### config.mk
export PLATFORM = asap7
export DESIGN_NAME = alarm_time_flat
export DESIGN_NICKNAME = d
export VERILOG_FILES = /design/src/rtl/alarm_time_pkg.sv /design/src/rtl/alarm_time_if.sv /design/src/rtl/bcd_wrap_cnt.sv /design/src/rtl/alarm_time.sv /design/src/flat_wrapper.sv
export SDC_FILE = /design/constraint.sdc
export NUM_CORES = 1
export LEC_CHECK = 0
export BUFFER_PORTS_ARGS = -buffer_cell BUFx4_ASAP7_75t_R
export CORE_ASPECT_RATIO = 1.4
export CORE_MARGIN = 2
export CORE_UTILIZATION = 57
export CORNER = WC
export DETAILED_ROUTE_END_ITERATION = 6
export HOLD_SLACK_MARGIN = 12.0
export PLACE_DENSITY_LB_ADDON = 0.15
export SLEW_MARGIN = 25
export SYNTH_ARGS = -nofsm -noshare
export SYNTH_HDL_FRONTEND = slang
export SYNTH_SLANG_ARGS = --single-unit
### constraint.sdc
# times in ps, capacitances in fF
create_clock -name CLK -period 1006 [get_ports CLK]
set_input_delay 251.5 -clock CLK [delete_from_list [all_inputs] [get_ports CLK]]
set_output_delay 251.5 -clock CLK [all_outputs]
set_load 2 [all_outputs]
### src/rtl/alarm_time_pkg.sv
// Shared definitions for the 24-hour clock: BCD limits, blank digit code
// and the alarm ring state encoding.
package alarm_time_pkg;

    localparam logic [7:0] MIN_MAX     = 8'h59;
    localparam logic [5:0] HOUR_MAX    = 6'h23;
    localparam logic [3:0] BLANK_DIGIT = 4'hF;

    typedef enum logic {
        IDLE    = 1'b0,
        RINGING = 1'b1
    } ring_state_e;

endpackage

### src/rtl/alarm_time_if.sv
// Command interface from the adjust-mode controller (master) to the
// alarm-time register block (slave): clear/increment strobes and blink enables.
interface alarm_time_if;
    logic MINCLR1;
    logic HOURCLR1;
    logic MININC1;
    logic HOURINC1;
    logic MINON1;
    logic HOURON1;

    modport master (
        output MINCLR1, HOURCLR1, MININC1, HOURINC1, MINON1, HOURON1
    );

    modport slave (
        input MINCLR1, HOURCLR1, MININC1, HOURINC1, MINON1, HOURON1
    );
endinterface

### src/rtl/bcd_wrap_cnt.sv
// Two-digit BCD counter that wraps from MAX to zero; clear has priority
// over increment. The tens digit occupies bits [W-1:4].
module bcd_wrap_cnt #(
    parameter int           W   = 8,
    parameter logic [W-1:0] MAX = '0
) (
    input  logic         clk,
    input  logic         rst,
    input  logic         clr,
    input  logic         inc,
    output logic [W-1:0] cnt
);

    localparam int           TW       = W - 4;
    localparam logic [TW-1:0] TENS_ONE = TW'(1);

    logic [W-1:0] cnt_d;
    logic [W-1:0] cnt_q;

    always_comb begin
        cnt_d = cnt_q;
        if (clr) begin
            cnt_d = '0;
        end else if (inc) begin
            if (cnt_q == MAX) begin
                cnt_d = '0;
            end else if (cnt_q[3:0] == 4'd9) begin
                cnt_d = {cnt_q[W-1:4] + TENS_ONE, 4'd0};
            end else begin
                cnt_d = {cnt_q[W-1:4], cnt_q[3:0] + 4'd1};
            end
        end
    end

    always_ff @(posedge clk or posedge rst) begin
        if (rst) begin
            cnt_q <= '0;
        end else begin
            cnt_q <= cnt_d;
        end
    end

    assign cnt = cnt_q;

endmodule

### src/rtl/alarm_time.sv
// Alarm minute/hour registers, blink-masked display digits, once-per-second
// alarm comparison and the timed ring state machine gating the buzzer.
module alarm_time
    import alarm_time_pkg::*;
#(
    parameter int RING_SEC = 60
) (
    input  logic               CLK,
    input  logic               RST,
    input  logic               EN1HZ,
    input  logic               SIG2HZ,
    alarm_time_if.slave        adj,
    input  logic               ALMEN,
    input  logic               STOP,
    input  logic [7:0]         CURSEC,
    input  logic [7:0]         CURMIN,
    input  logic [5:0]         CURHOUR,
    output logic [7:0]         AMIN,
    output logic [5:0]         AHOUR,
    output logic [7:0]         DMIN,
    output logic [5:0]         DHOUR,
    output logic               RING,
    output logic               BUZZ
);

    localparam logic [7:0] RING_LAST = 8'(RING_SEC - 1);

    ring_state_e state_d, state_q;
    logic [7:0]  cnt_d, cnt_q;
    logic        match;

    bcd_wrap_cnt #(.W(8), .MAX(MIN_MAX)) u_min_cnt (
        .clk (CLK),
        .rst (RST),
        .clr (adj.MINCLR1),
        .inc (adj.MININC1),
        .cnt (AMIN)
    );

    bcd_wrap_cnt #(.W(6), .MAX(HOUR_MAX)) u_hour_cnt (
        .clk (CLK),
        .rst (RST),
        .clr (adj.HOURCLR1),
        .inc (adj.HOURINC1),
        .cnt (AHOUR)
    );

    // Compared against the alarm value held before the edge, so a same-cycle
    // increment cannot cancel a match.
    assign match = ALMEN & EN1HZ & (CURSEC == 8'h00) &
                   (CURMIN == AMIN) & (CURHOUR == AHOUR);

    always_comb begin
        state_d = state_q;
        cnt_d   = cnt_q;
        case (state_q)
            IDLE: begin
                if (match && !STOP) begin
                    state_d = RINGING;
                    cnt_d   = 8'd0;
                end
            end
            RINGING: begin
                if (STOP || !ALMEN) begin
                    state_d = IDLE;
                end else if (EN1HZ) begin
                    cnt_d = cnt_q + 8'd1;
                    if (cnt_q == RING_LAST) begin
                        state_d = IDLE;
                    end
                end
            end
            default: state_d = IDLE;
        endcase
    end

    always_ff @(posedge CLK or posedge RST) begin
        if (RST) begin
            state_q <= IDLE;
            cnt_q   <= 8'd0;
        end else begin
            state_q <= state_d;
            cnt_q   <= cnt_d;
        end
    end

    assign RING  = (state_q == RINGING);
    assign BUZZ  = RING & SIG2HZ;
    assign DMIN  = adj.MINON1  ? AMIN  : {BLANK_DIGIT, BLANK_DIGIT};
    assign DHOUR = adj.HOURON1 ? AHOUR : {BLANK_DIGIT[1:0], BLANK_DIGIT};

endmodule

### src/flat_wrapper.sv
// flat-port wrapper written by rule: the top's interface ports become plain ports
module alarm_time_flat import alarm_time_pkg::*;
#(
    parameter int RING_SEC = 60
)
  (CLK, RST, EN1HZ, SIG2HZ, ALMEN, STOP, CURSEC, CURMIN, CURHOUR, AMIN, AHOUR, DMIN, DHOUR, RING, BUZZ, adj_MINCLR1, adj_HOURCLR1, adj_MININC1, adj_HOURINC1, adj_MINON1, adj_HOURON1);
  alarm_time_if adj_i ();
  input  logic CLK;
  input  logic RST;
  input  logic EN1HZ;
  input  logic SIG2HZ;
  input  logic ALMEN;
  input  logic STOP;
  input  logic [7:0] CURSEC;
  input  logic [7:0] CURMIN;
  input  logic [5:0] CURHOUR;
  output logic [7:0] AMIN;
  output logic [5:0] AHOUR;
  output logic [7:0] DMIN;
  output logic [5:0] DHOUR;
  output logic RING;
  output logic BUZZ;
  input wire logic [$bits(adj_i.MINCLR1)-1:0] adj_MINCLR1;
  input wire logic [$bits(adj_i.HOURCLR1)-1:0] adj_HOURCLR1;
  input wire logic [$bits(adj_i.MININC1)-1:0] adj_MININC1;
  input wire logic [$bits(adj_i.HOURINC1)-1:0] adj_HOURINC1;
  input wire logic [$bits(adj_i.MINON1)-1:0] adj_MINON1;
  input wire logic [$bits(adj_i.HOURON1)-1:0] adj_HOURON1;
  assign adj_i.MINCLR1 = adj_MINCLR1;
  assign adj_i.HOURCLR1 = adj_HOURCLR1;
  assign adj_i.MININC1 = adj_MININC1;
  assign adj_i.HOURINC1 = adj_HOURINC1;
  assign adj_i.MINON1 = adj_MINON1;
  assign adj_i.HOURON1 = adj_HOURON1;
  alarm_time #(.RING_SEC(RING_SEC)) u_core (.CLK(CLK), .RST(RST), .EN1HZ(EN1HZ), .SIG2HZ(SIG2HZ), .adj(adj_i), .ALMEN(ALMEN), .STOP(STOP), .CURSEC(CURSEC), .CURMIN(CURMIN), .CURHOUR(CURHOUR), .AMIN(AMIN), .AHOUR(AHOUR), .DMIN(DMIN), .DHOUR(DHOUR), .RING(RING), .BUZZ(BUZZ));
endmodule
### Yosys cells after proc, flatten, opt, wreduce, memory -nomap -nowiden

Cells that the tools add are included.

* bits in registers: 23
* input port bits: 34
* output and inout bits: 30
* word-level logic and storage cells: 58

* add/subtract/negate cells: 5
* eq/ne operators: 10
* mux-type cells: 19
* bitwise operators: 6
* reductions and logical operators: 12

Operators with widths (count)
* 8-bit 2-to-1 mux: 8
* 6-bit 2-to-1 mux: 5
* 8-bit case mux with 2 select lines: 1
* 4-bit by 1-bit adder with 4-bit output, second input constant: 3
* 8-bit by 1-bit adder with 8-bit output, second input constant: 1
* 4-bit == test, second input constant: 2
* 8-bit by 6-bit == test with 1-bit output, second input constant: 1
* 8-bit by 7-bit == test with 1-bit output, second input constant: 1
* 8-bit == test: 1
* 8-bit zero test: 1
* 6-bit == test: 1
* 6-bit == test, second input constant: 1
* 3-bit nonzero test: 2
* 1-bit AND: 5
* 1-bit 2-to-1 mux: 4
* 2-bit inequality test, second input constant: 2
* 2-bit AND reduction: 2
* 2-bit nonzero test: 2
* 3-bit AND reduction: 1
* 2-bit by 1-bit adder with 2-bit output, second input constant: 1
* 1-bit zero test: 2
* 2-bit by 1-bit inequality test with 1-bit output, second input constant: 1
* 1-bit case mux with 2 select lines: 1
* 1-bit logical AND: 1
* other kinds (2): 2

### Depth between registers and ports, before layout

Gate-level depths: netlist (run 1).

* word-level depth: 7
* mapped depth: 7
* mapped depth without buffers: 6

### Modules after synthesis

A second synthesis (run 1) with hierarchy kept.

* cell total of the unflattened synthesis: 233
* area total of the unflattened synthesis: 28.723 sq um

Modules (own cells, without submodules)
* alarm_time: times used 1, cells an instance 137, area each 16.096 sq um, sequential area each 3.412 sq um
* bcd_wrap_cnt (u_core.u_min_cnt): times used 1, cells an instance 52, area each 7.028 sq um, sequential area each 3.033 sq um
* bcd_wrap_cnt (u_core.u_hour_cnt): times used 1, cells an instance 44, area each 5.599 sq um, sequential area each 2.274 sq um

### Least setup slack after synthesis (run 1)

OpenSTA, ideal clock, no wires.

* path type: input port to output port
* start point: input adj_MINON1
* end point: output DMIN[0]
* data arrival time: 328.4 ps
* data required time: 754.5 ps
* path slack: 426.1 ps
* stages on the path: 2
* path buffers: 1
* path through: BUFx2 NAND2x1

* word-level cells in the longest chain between the ends: 1

RTL lines
* from (decl): RTL line flat_wrapper.sv:27 `input wire logic [$bits(adj_i.MINON1)-1:0] adj_MINON1;`
* 8-bit 2-to-1 mux: RTL line alarm_time.sv:89 `assign DMIN = adj.MINON1 ? AMIN : {BLANK_DIGIT, BLANK_DIGIT};`
* to (decl): RTL line flat_wrapper.sv:19 `output logic [7:0] DMIN;`

Every way passes these cells.

### Final worst setup path (run 1)

* start point: register u_core.state_q (netlist: u_core.RING)
* end point: output BUZZ

* word-level cells in the longest chain between the ends: 1

RTL lines
* from (decl): RTL line alarm_time.sv:28 `ring_state_e state_d, state_q;`
* from (signal assigned): RTL line alarm_time.sv:82 `state_q <= state_d;`
* 1-bit AND: RTL line alarm_time.sv:88 `assign BUZZ = RING & SIG2HZ;`
* to (decl): RTL line flat_wrapper.sv:22 `output logic BUZZ;`

Every way passes these cells.

==> flow_metrics.tcl, run 1 <==
set metrics [dict create \
    n_antenna_cell 0 \
    clk_latency_ps 74 \
    synth_ff_type "DFFASRHQNx1" \
    r2r_cells 6 \
    wl_um 589 \
    drv_slew 0 \
    finalCriticalPeriod_ps 621 \
    grt_max_degree 24 \
    powerDensity_mw_per_mm2 1310 \
    seq_area_frac_synth 0.330 \
    min_path_type "reg -> reg" \
    setup_viol 0 \
    worst_r2r_endpoint "u_core.cnt_q[2]" \
    die_w_um 9.75 \
    synth_area_um2 26.4 \
    clk_path_buf_depth 2 \
    ios 64 \
    path_cells "INVx1 -> AND2x2 -> BUFx4" \
    vdd_drop_max_uv 883 \
    grt_pass1_wl_um 958 \
    detail_route.wl_per_cell_um 1.74 \
    synth_cells 203 \
    synth.distinct_cells 31 \
    root_buffer "BUFx2" \
    grt_pass1_vias 2044 \
    cp.required_ps 755 \
    max_stage_delay_ps 145 \
    skew_ps 9.32 \
    cts_resized 0 \
    m2_length_um 161 \
    hold_start "u_core.cnt_q[5]" \
    drt_pre_antenna_iters 4 \
    die_h_um 12.1 \
    p_sw_frac 0.330 \
    slowest_stage "DFFASRHQNx1" \
    end_kind "output pin" \
    combPwrFrac 0.340 \
    status "complete, no violations" \
    clkPwrFrac 0.265 \
    crit_arrival_ps 369 \
    dr_wl_m3_um 303 \
    clkSinkCount 23 \
    cp_max_fo 9 \
    drive_gt1_frac 0.388 \
    power_w 0.0000456 \
    power.switching_w 0.0000151 \
    hold_path_end "u_core.cnt_q[5]" \
    nNetsFinal 316 \
    fin_setup_tns_ps 0 \
    final_common_cell "BUFx4" \
    yosysWarningCount 1 \
    cts_tree "built" \
    ys_ff_latch 23 \
    async_flop_share 1.00 \
    layout_common_cells "63 x BUFx4, 23 x DFFASRHQNx1, 23 x TIEHIx1" \
    rr_startpoint "u_core.u_min_cnt.cnt[5]" \
    portBuffers 63 \
    initial_core_util 0.595 \
    drc 0 \
    post-route-period-util 0.617 \
    track_usage 0.0613 \
    ctsHtreeMaxLevel 1 \
    syn2layout_area_growth_pct 32.3 \
    rsz0062_at_grt "no" \
    slew_headroom 0.516 \
    path_class "reg -> out" \
    place_congestion 0.570 \
    drt.antenna.violating_nets 0 \
    clkSlewWorstSetupHoldPaths_ps 64 \
    p_leak_nw 407 \
    clock.fmax_mhz 1610 \
    cap_viol_max_count 0 \
    numCtsBuffers 3 \
    internal-power_w 0.0000302 \
    r2r_slack_ps 534 \
    gr-total-overflow 0 \
    rows 29 \
    drtIter0Drc 20 \
    fp.coreArea_um2 44.4 \
    seq_power_share 0.395 \
    route.m4.wl_um 85 \
    vias 2076 \
    worstMarginPinSlew_ps 155 \
    dp_hpwl_um 511 \
    via_per_inst 6.12 \
    cts_hold_buf 0 \
    holdPathStages 1 \
    die_area_um2 118 \
    postCtsSetupBuffers 0 \
    hold_viol 0 \
    startpoint_type "flop" \
    avgSynthCellArea_um2 0.130 \
]
-- power by group through the flow --
stage / Sequential, W / Combinational, W / Clock (W)
2_1_floorplan: 0.0000174 / 0.0000106 / 0
3_3_place_gp: 0.0000185 / 0.0000155 / 0
3_5_place_dp: 0.0000185 / 0.0000156 / 0
4_1_cts: 0.0000180 / 0.0000156 / 0.0000121
5_1_grt: 0.0000181 / 0.0000162 / 0.0000129
6_report: 0.0000180 / 0.0000155 / 0.0000121
-- worst max path at each step --
stage / start / end / slack [ps] / depth (start not counted)
finish: u_core.RING / BUZZ / 385 / 3
global route: u_core.RING / BUZZ / 367 / 3
CTS: adj_MINON1 / DMIN[2] / 384 / 3
detailed placement: adj_MINON1 / DMIN[2] / 385 / 3
global placement: adj_MINON1 / DMIN[5] / 387 / 3
floorplan: adj_MINON1 / DMIN[0] / 426 / 2
-- per-layer routing --
metal / global-route usage / vias to the layer above / share of wire
M1: - / 804 / -
M2: 0.101 / 1095 / 0.27
M3: 0.129 / 137 / 0.51
M4: 0.0410 / 40 / 0.14
M5: 0.0277 / 0 / 0.065
M6: 0 / 0 / 0
M7: 0 / - / 0
-- layout make-up --
cell class / instances / area (um^2)
sequential: 23 / 8.72
inverter: 25 / 1.14
timing repair buffer: 64 / 6.50
clock buffer: 4 / 0.423
tap: 58 / 1.69
fill: 236 / 9.45
multi-input combinational: 142 / 15.5
tie: 23 / 1.01
-- state kept, by name, indices dropped and copies added (netlist names) --
register and flops:
u_core.RING 1, u_core.cnt_q 8, u_core.u_hour_cnt.cnt 6, u_core.u_min_cnt.cnt 8
-- synthesized netlist by cell type (2+ instances only) --
library cell | instances | share of area
AND2x2 | 9 | 0.030
AND3x1 | 5 | 0.017
AND4x1 | 8 | 0.031
AND5x1 | 2 | 0.0088
AO21x1 | 12 | 0.040
AO21x2 | 5 | 0.019
AOI211x1 | 2 | 0.013
AOI21x1 | 7 | 0.031
BUFx2 | 8 | 0.022
BUFx4f | 2 | 0.0088
DFFASRHQNx1 | 23 | 0.33
INVx1 | 22 | 0.036
INVx2 | 3 | 0.0066
NAND2x1 | 22 | 0.073
NOR2x1 | 7 | 0.023
OA211x2 | 2 | 0.0088
OA21x2 | 5 | 0.019
OAI21x1 | 9 | 0.040
OR2x2 | 2 | 0.0066
OR3x1 | 8 | 0.026
OR4x1 | 12 | 0.046
XNOR2x1 | 2 | 0.013
XNOR2x2 | 6 | 0.036
XOR2x1 | 6 | 0.040
XOR2x2 | 8 | 0.049
-- worst max-delay path, delay by kind of cell, from the launching register on --
family / cells / cell delay (ps)
buffers and inverters: 2 / 101
flip-flops: 1 / 145
AND/OR/NAND/NOR: 1 / 48
-- cell families (layout without fill, tap and decap cells) --
kind of cell,Yosys count,in the layout,share of synthesized area
simple gates,76,76,0.267
compound gates,44,44,0.180
buf+inv,37,93,0.0828
flops,23,23,0.330
xor+xnor,22,22,0.138
other cells,1,23,0.00166
-- stage by stage --
stage	hold slack [ps]	area, um^2	util	cells	setup slack, ps
floorplan	87.2	27.4	-	225	426
global placement	90.0	34.5	0.778	335	387
detailed placement	92.4	34.5	0.778	335	385
CTS	90.4	34.9	0.787	339	384
global route	91.7	34.9	0.787	339	367
finish	90.6	34.9	0.787	339	385
No activity file was read; power rests on OpenSTA's default activity.
==> run 2: changes to the inputs <==
Settings changed: CORE_UTILIZATION 57 to 48.
Clock period 1006 ps to 505 ps, I/O delays scaled along.
==> flow_metrics.tcl, run 2 (same netlist as run 1, synthesis figures left out) <==
set metrics [dict create \
    min_path_type "in -> reg" \
    drtIter0Drc 35 \
    n_fill_cell 314 \
    hold_viol 0 \
    worst-path-buf-inv 2 \
    post-route-period-util 0.904 \
    dr_wl_m3_um 312 \
    clkSinkCount 23 \
    end_kind "output pin" \
    rsz0062_at_grt "no" \
    max_stage_delay_ps 129 \
    skew_ps 7.55 \
    startpoint_type "flop" \
    slew_headroom 0.643 \
    multi_input_area_um2 15.5 \
    slowest_stage "DFFASRHQNx1" \
    setup_viol 0 \
    die_area_um2 131 \
    numCtsBuffers 3 \
    status "complete, no violations" \
    grt_max_degree 16 \
    power_w 0.0000860 \
    layout_common_cells "63 x BUFx4, 23 x DFFASRHQNx1, 23 x TIEHIx1" \
    initial_core_util 0.508 \
    finalCriticalPeriod_ps 456 \
    syn2layout_area_growth_pct 36.1 \
    fp.coreArea_um2 52.0 \
    cp_max_fo 6 \
    rows 31 \
    clkSlewWorstSetupHoldPaths_ps 61 \
    worstMarginPinSlew_ps 114 \
    drt.antenna.violating_nets 0 \
    clk_path_buf_depth 2 \
    gr-total-overflow 0 \
    root_buffer "BUFx2" \
    final_common_cell "BUFx4" \
    die_h_um 12.8 \
    cap_viol_max_count 0 \
    wl_um 624 \
    fin_setup_tns_ps 0 \
    drc 0 \
    place_congestion 0.543 \
    n_antenna_cell 0 \
    m2_length_um 184 \
    nNetsFinal 330 \
    detail_route.wl_per_cell_um 1.75 \
    ios 64 \
    grt_pass1_vias 2079 \
    drv_slew 0 \
    vdd_drop_max_uv 772 \
    placed_cells 349 \
    crit_start "u_core.RING" \
    drt_pre_antenna_iters 2 \
    track_usage 0.0570 \
    cp.required_ps 379 \
    route.m4.wl_um 71 \
    clock.fmax_mhz 2190 \
    via_per_inst 5.77 \
    portBuffers 63 \
    die_w_um 10.3 \
    clk_latency_ps 71 \
    rr_startpoint "u_core.u_hour_cnt.cnt[5]" \
    hold_start "adj_HOURCLR1" \
    cts_tree "built" \
    ctsHtreeMaxLevel 1 \
    p_leak_nw 424 \
    path_class "reg -> out" \
    ff_latch_area_um2 8.72 \
    grt_pass1_wl_um 992 \
    crit_family "flip-flops" \
    path_cells "INVx1 -> AND2x2 -> BUFx4" \
    vias 2061 \
    cts_resized 0 \
    powerDensity_mw_per_mm2 2390 \
    crit_arrival_ps 330 \
    dp_hpwl_um 549 \
    final_cells 357 \
    drive_gt1_frac 0.417 \
]
run 2: cell types whose count changed in the layout (fill, tap and decap cells not counted), sizes merged:
cell  delta
BUF     +14
run 2: final cells by class:
cell class | count | share of cell area
inverters | 25 | 0.0316
well taps | 62 | 0.0503
flip-flops and latches | 23 | 0.242
tie cells | 23 | 0.0280
clock buffers | 4 | 0.00811
repair buffers | 78 | 0.209
multi-input cells | 142 | 0.430
run 2: through the flow:
step	area [um^2]	util	setup WS (ps)	hold slack, ps
3_5_place_dp	35.4	0.681	21.8	93.1
6_report	36.0	0.692	48.7	71.3
4_1_cts	35.7	0.686	10.2	71.5
2_1_floorplan	27.4	-	75.3	87.2
5_1_grt	36.0	0.692	34.7	69.6
3_3_place_gp	35.4	0.681	26.5	93.7
run 2: final timing paths:
check                                           end  slack, ps  cells past startpoint
max in group asynchronous   u_core.u_min_cnt.cnt[3]        296                      3
hold reg to reg                     u_core.cnt_q[5]         91                      1
min in group asynchronous           u_core.cnt_q[1]         80                      2
hold / removal             u_core.u_hour_cnt.cnt[5]         71                      2
setup reg to reg                    u_core.cnt_q[3]         53                      6
setup / recovery                               BUZZ         49                      3
run 2: where the power goes:
part / internal (W) / switching, W
logic: 0.0000179 / 0.0000151
registers: 0.0000315 / 0.00000253
clock network: 0.00000630 / 0.0000122
total: 0.0000558 / 0.0000298
run 2: timing repair:
action,CTS,global route
setup buffers,0,4
hold buffers,0,0
setup endpoints to repair,0,1
endpoints found under the hold margin,0,0
run 2: layer usage:
layer | vias up | global-route usage | part of all wire
M7 | - | 0 | 0
M6 | 0 | 0 | 0
M5 | 0 | 0.0270 | 0.088
M4 | 47 | 0.0287 | 0.11
M3 | 129 | 0.127 | 0.50
M2 | 1055 | 0.0946 | 0.29
M1 | 830 | - | -
==> run 3: changes to the inputs <==
Settings changed: CORE_UTILIZATION 48 to 53.
Clock period 505 ps to 520 ps, I/O delays scaled along.
==> flow_metrics.tcl, run 3 (same netlist as run 1, synthesis figures left out) <==
set metrics [dict create \
    numCtsBuffers 3 \
    startpoint_type "flop" \
    syn2layout_area_growth_pct 33.9 \
    drc 0 \
    cts_resized 0 \
    powerDensity_mw_per_mm2 2510 \
    cts_tree "built" \
    status "complete, no violations" \
    skew_ps 11.2 \
    cap_viol_max_count 0 \
    rsz0062_at_grt "no" \
    power_w 0.0000889 \
    gr-total-overflow 0 \
    die_h_um 12.4 \
    fin_setup_tns_ps 0 \
    detail_route.wl_per_cell_um 1.77 \
    slew_headroom 0.515 \
    postCtsSetupBuffers 0 \
    n_antenna_cell 0 \
    layout_common_cells "63 x BUFx4, 23 x DFFASRHQNx1, 23 x TIEHIx1" \
    setup_viol 0 \
    cp_max_fo 9 \
    p_leak_nw 414 \
    drt_pre_antenna_iters 3 \
    place_area_um2 34.9 \
    hold_viol 0 \
    root_buffer "BUFx2" \
    nNetsFinal 321 \
    worstMarginPinSlew_ps 155 \
    stdcell_area_um2 35.4 \
    fin_ws_ps 28.0 \
    grt_max_degree 24 \
    clock.fmax_mhz 2030 \
    vias 2074 \
    post-route-period-util 0.946 \
    die_area_um2 123 \
    fp.coreArea_um2 47.7 \
    track_usage 0.0604 \
    ff_latch_area_um2 8.72 \
    dp_hpwl_um 532 \
    clk_path_buf_depth 2 \
    die_w_um 9.97 \
    top_usage_layer "M3" \
    wl_um 612 \
    crit_arrival_ps 362 \
    end_kind "output pin" \
    drv_slew 0 \
    portBuffers 63 \
    min_path_type "in -> reg" \
    final_common_cell "BUFx4" \
    drtIter0Drc 23 \
    rows 30 \
    vdd_drop_max_uv 2060 \
    cts_hold_buf 0 \
    m2_usage 0.0949 \
    grt_pass1_vias 2112 \
    via_per_inst 5.99 \
    clk_latency_ps 75 \
    grt_pass1_wl_um 976 \
    drive_gt1_frac 0.399 \
    ctsHtreeMaxLevel 1 \
    ios 64 \
    place_ws_ps 31.0 \
    clkSlewWorstSetupHoldPaths_ps 56 \
    multi_input_area_um2 15.5 \
    n_fill_cell 284 \
    initial_core_util 0.554 \
    clkSinkCount 23 \
    finalCriticalPeriod_ps 492 \
    place_congestion 0.547 \
    drt.antenna.violating_nets 0 \
    path_class "reg -> out" \
    m3_usage 0.138 \
    cp.required_ps 390 \
    grt_util_m4 0.0319 \
]
[run 3: through the flow]
| stage | std cells | hold WS, ps | utilization |
|---|---|---|---|
| 5_1_grt | 346 | 71.7 | 0.742 |
| 3_5_place_dp | 342 | 95.1 | 0.733 |
| 4_1_cts | 346 | 73.7 | 0.742 |
| 2_1_floorplan | 225 | 87.2 | - |
| 3_3_place_gp | 342 | 95.2 | 0.733 |
| 6_report | 346 | 75.1 | 0.742 |
[run 3: path summary, 6_finish.rpt]
kind / start / endpoint / slack, ps / cells after the start
setup reg to reg: u_core.u_min_cnt.cnt[7] / u_core.cnt_q[3] / 63 / 6
hold reg to reg: u_core.cnt_q[5] / u_core.cnt_q[5] / 91 / 1
max in group asynchronous: RST / u_core.u_hour_cnt.cnt[2] / 355 / 3
setup / recovery: u_core.RING / BUZZ / 28 / 3
hold / removal: adj_HOURCLR1 / u_core.u_hour_cnt.cnt[5] / 75 / 2
min in group asynchronous: RST / u_core.u_min_cnt.cnt[2] / 116 / 3
[run 3: cell type report]
| cell class | instances | area share |
|---|---|---|
| tie cells | 23 | 0.0284 |
| inverters | 25 | 0.0322 |
| well taps | 60 | 0.0495 |
| flip-flops and latches | 23 | 0.246 |
| repair buffers | 69 | 0.194 |
| multi-input cells | 142 | 0.437 |
| clock buffers | 4 | 0.0120 |
[run 3: worst max-delay path, cell delays in order, from the launching register on]
cell and delay [ps]:
DFFASRHQNx1 142, INVx1 59, AND2x2 48, BUFx4 41
[run 3: per-layer routing]
layer | vias to the layer above | routed length (um)
M1 | 809 | -
M2 | 1076 | 168
M3 | 145 | 317
M4 | 44 | 75
M5 | 0 | 50
M6 | 0 | 0
M7 | - | 0
[run 3: where the power goes]
group          internal [W]  switching, W  leakage (nW)
clock             0.0000110     0.0000126          7.07
combinational     0.0000172     0.0000142           355
sequential        0.0000306    0.00000295          51.4
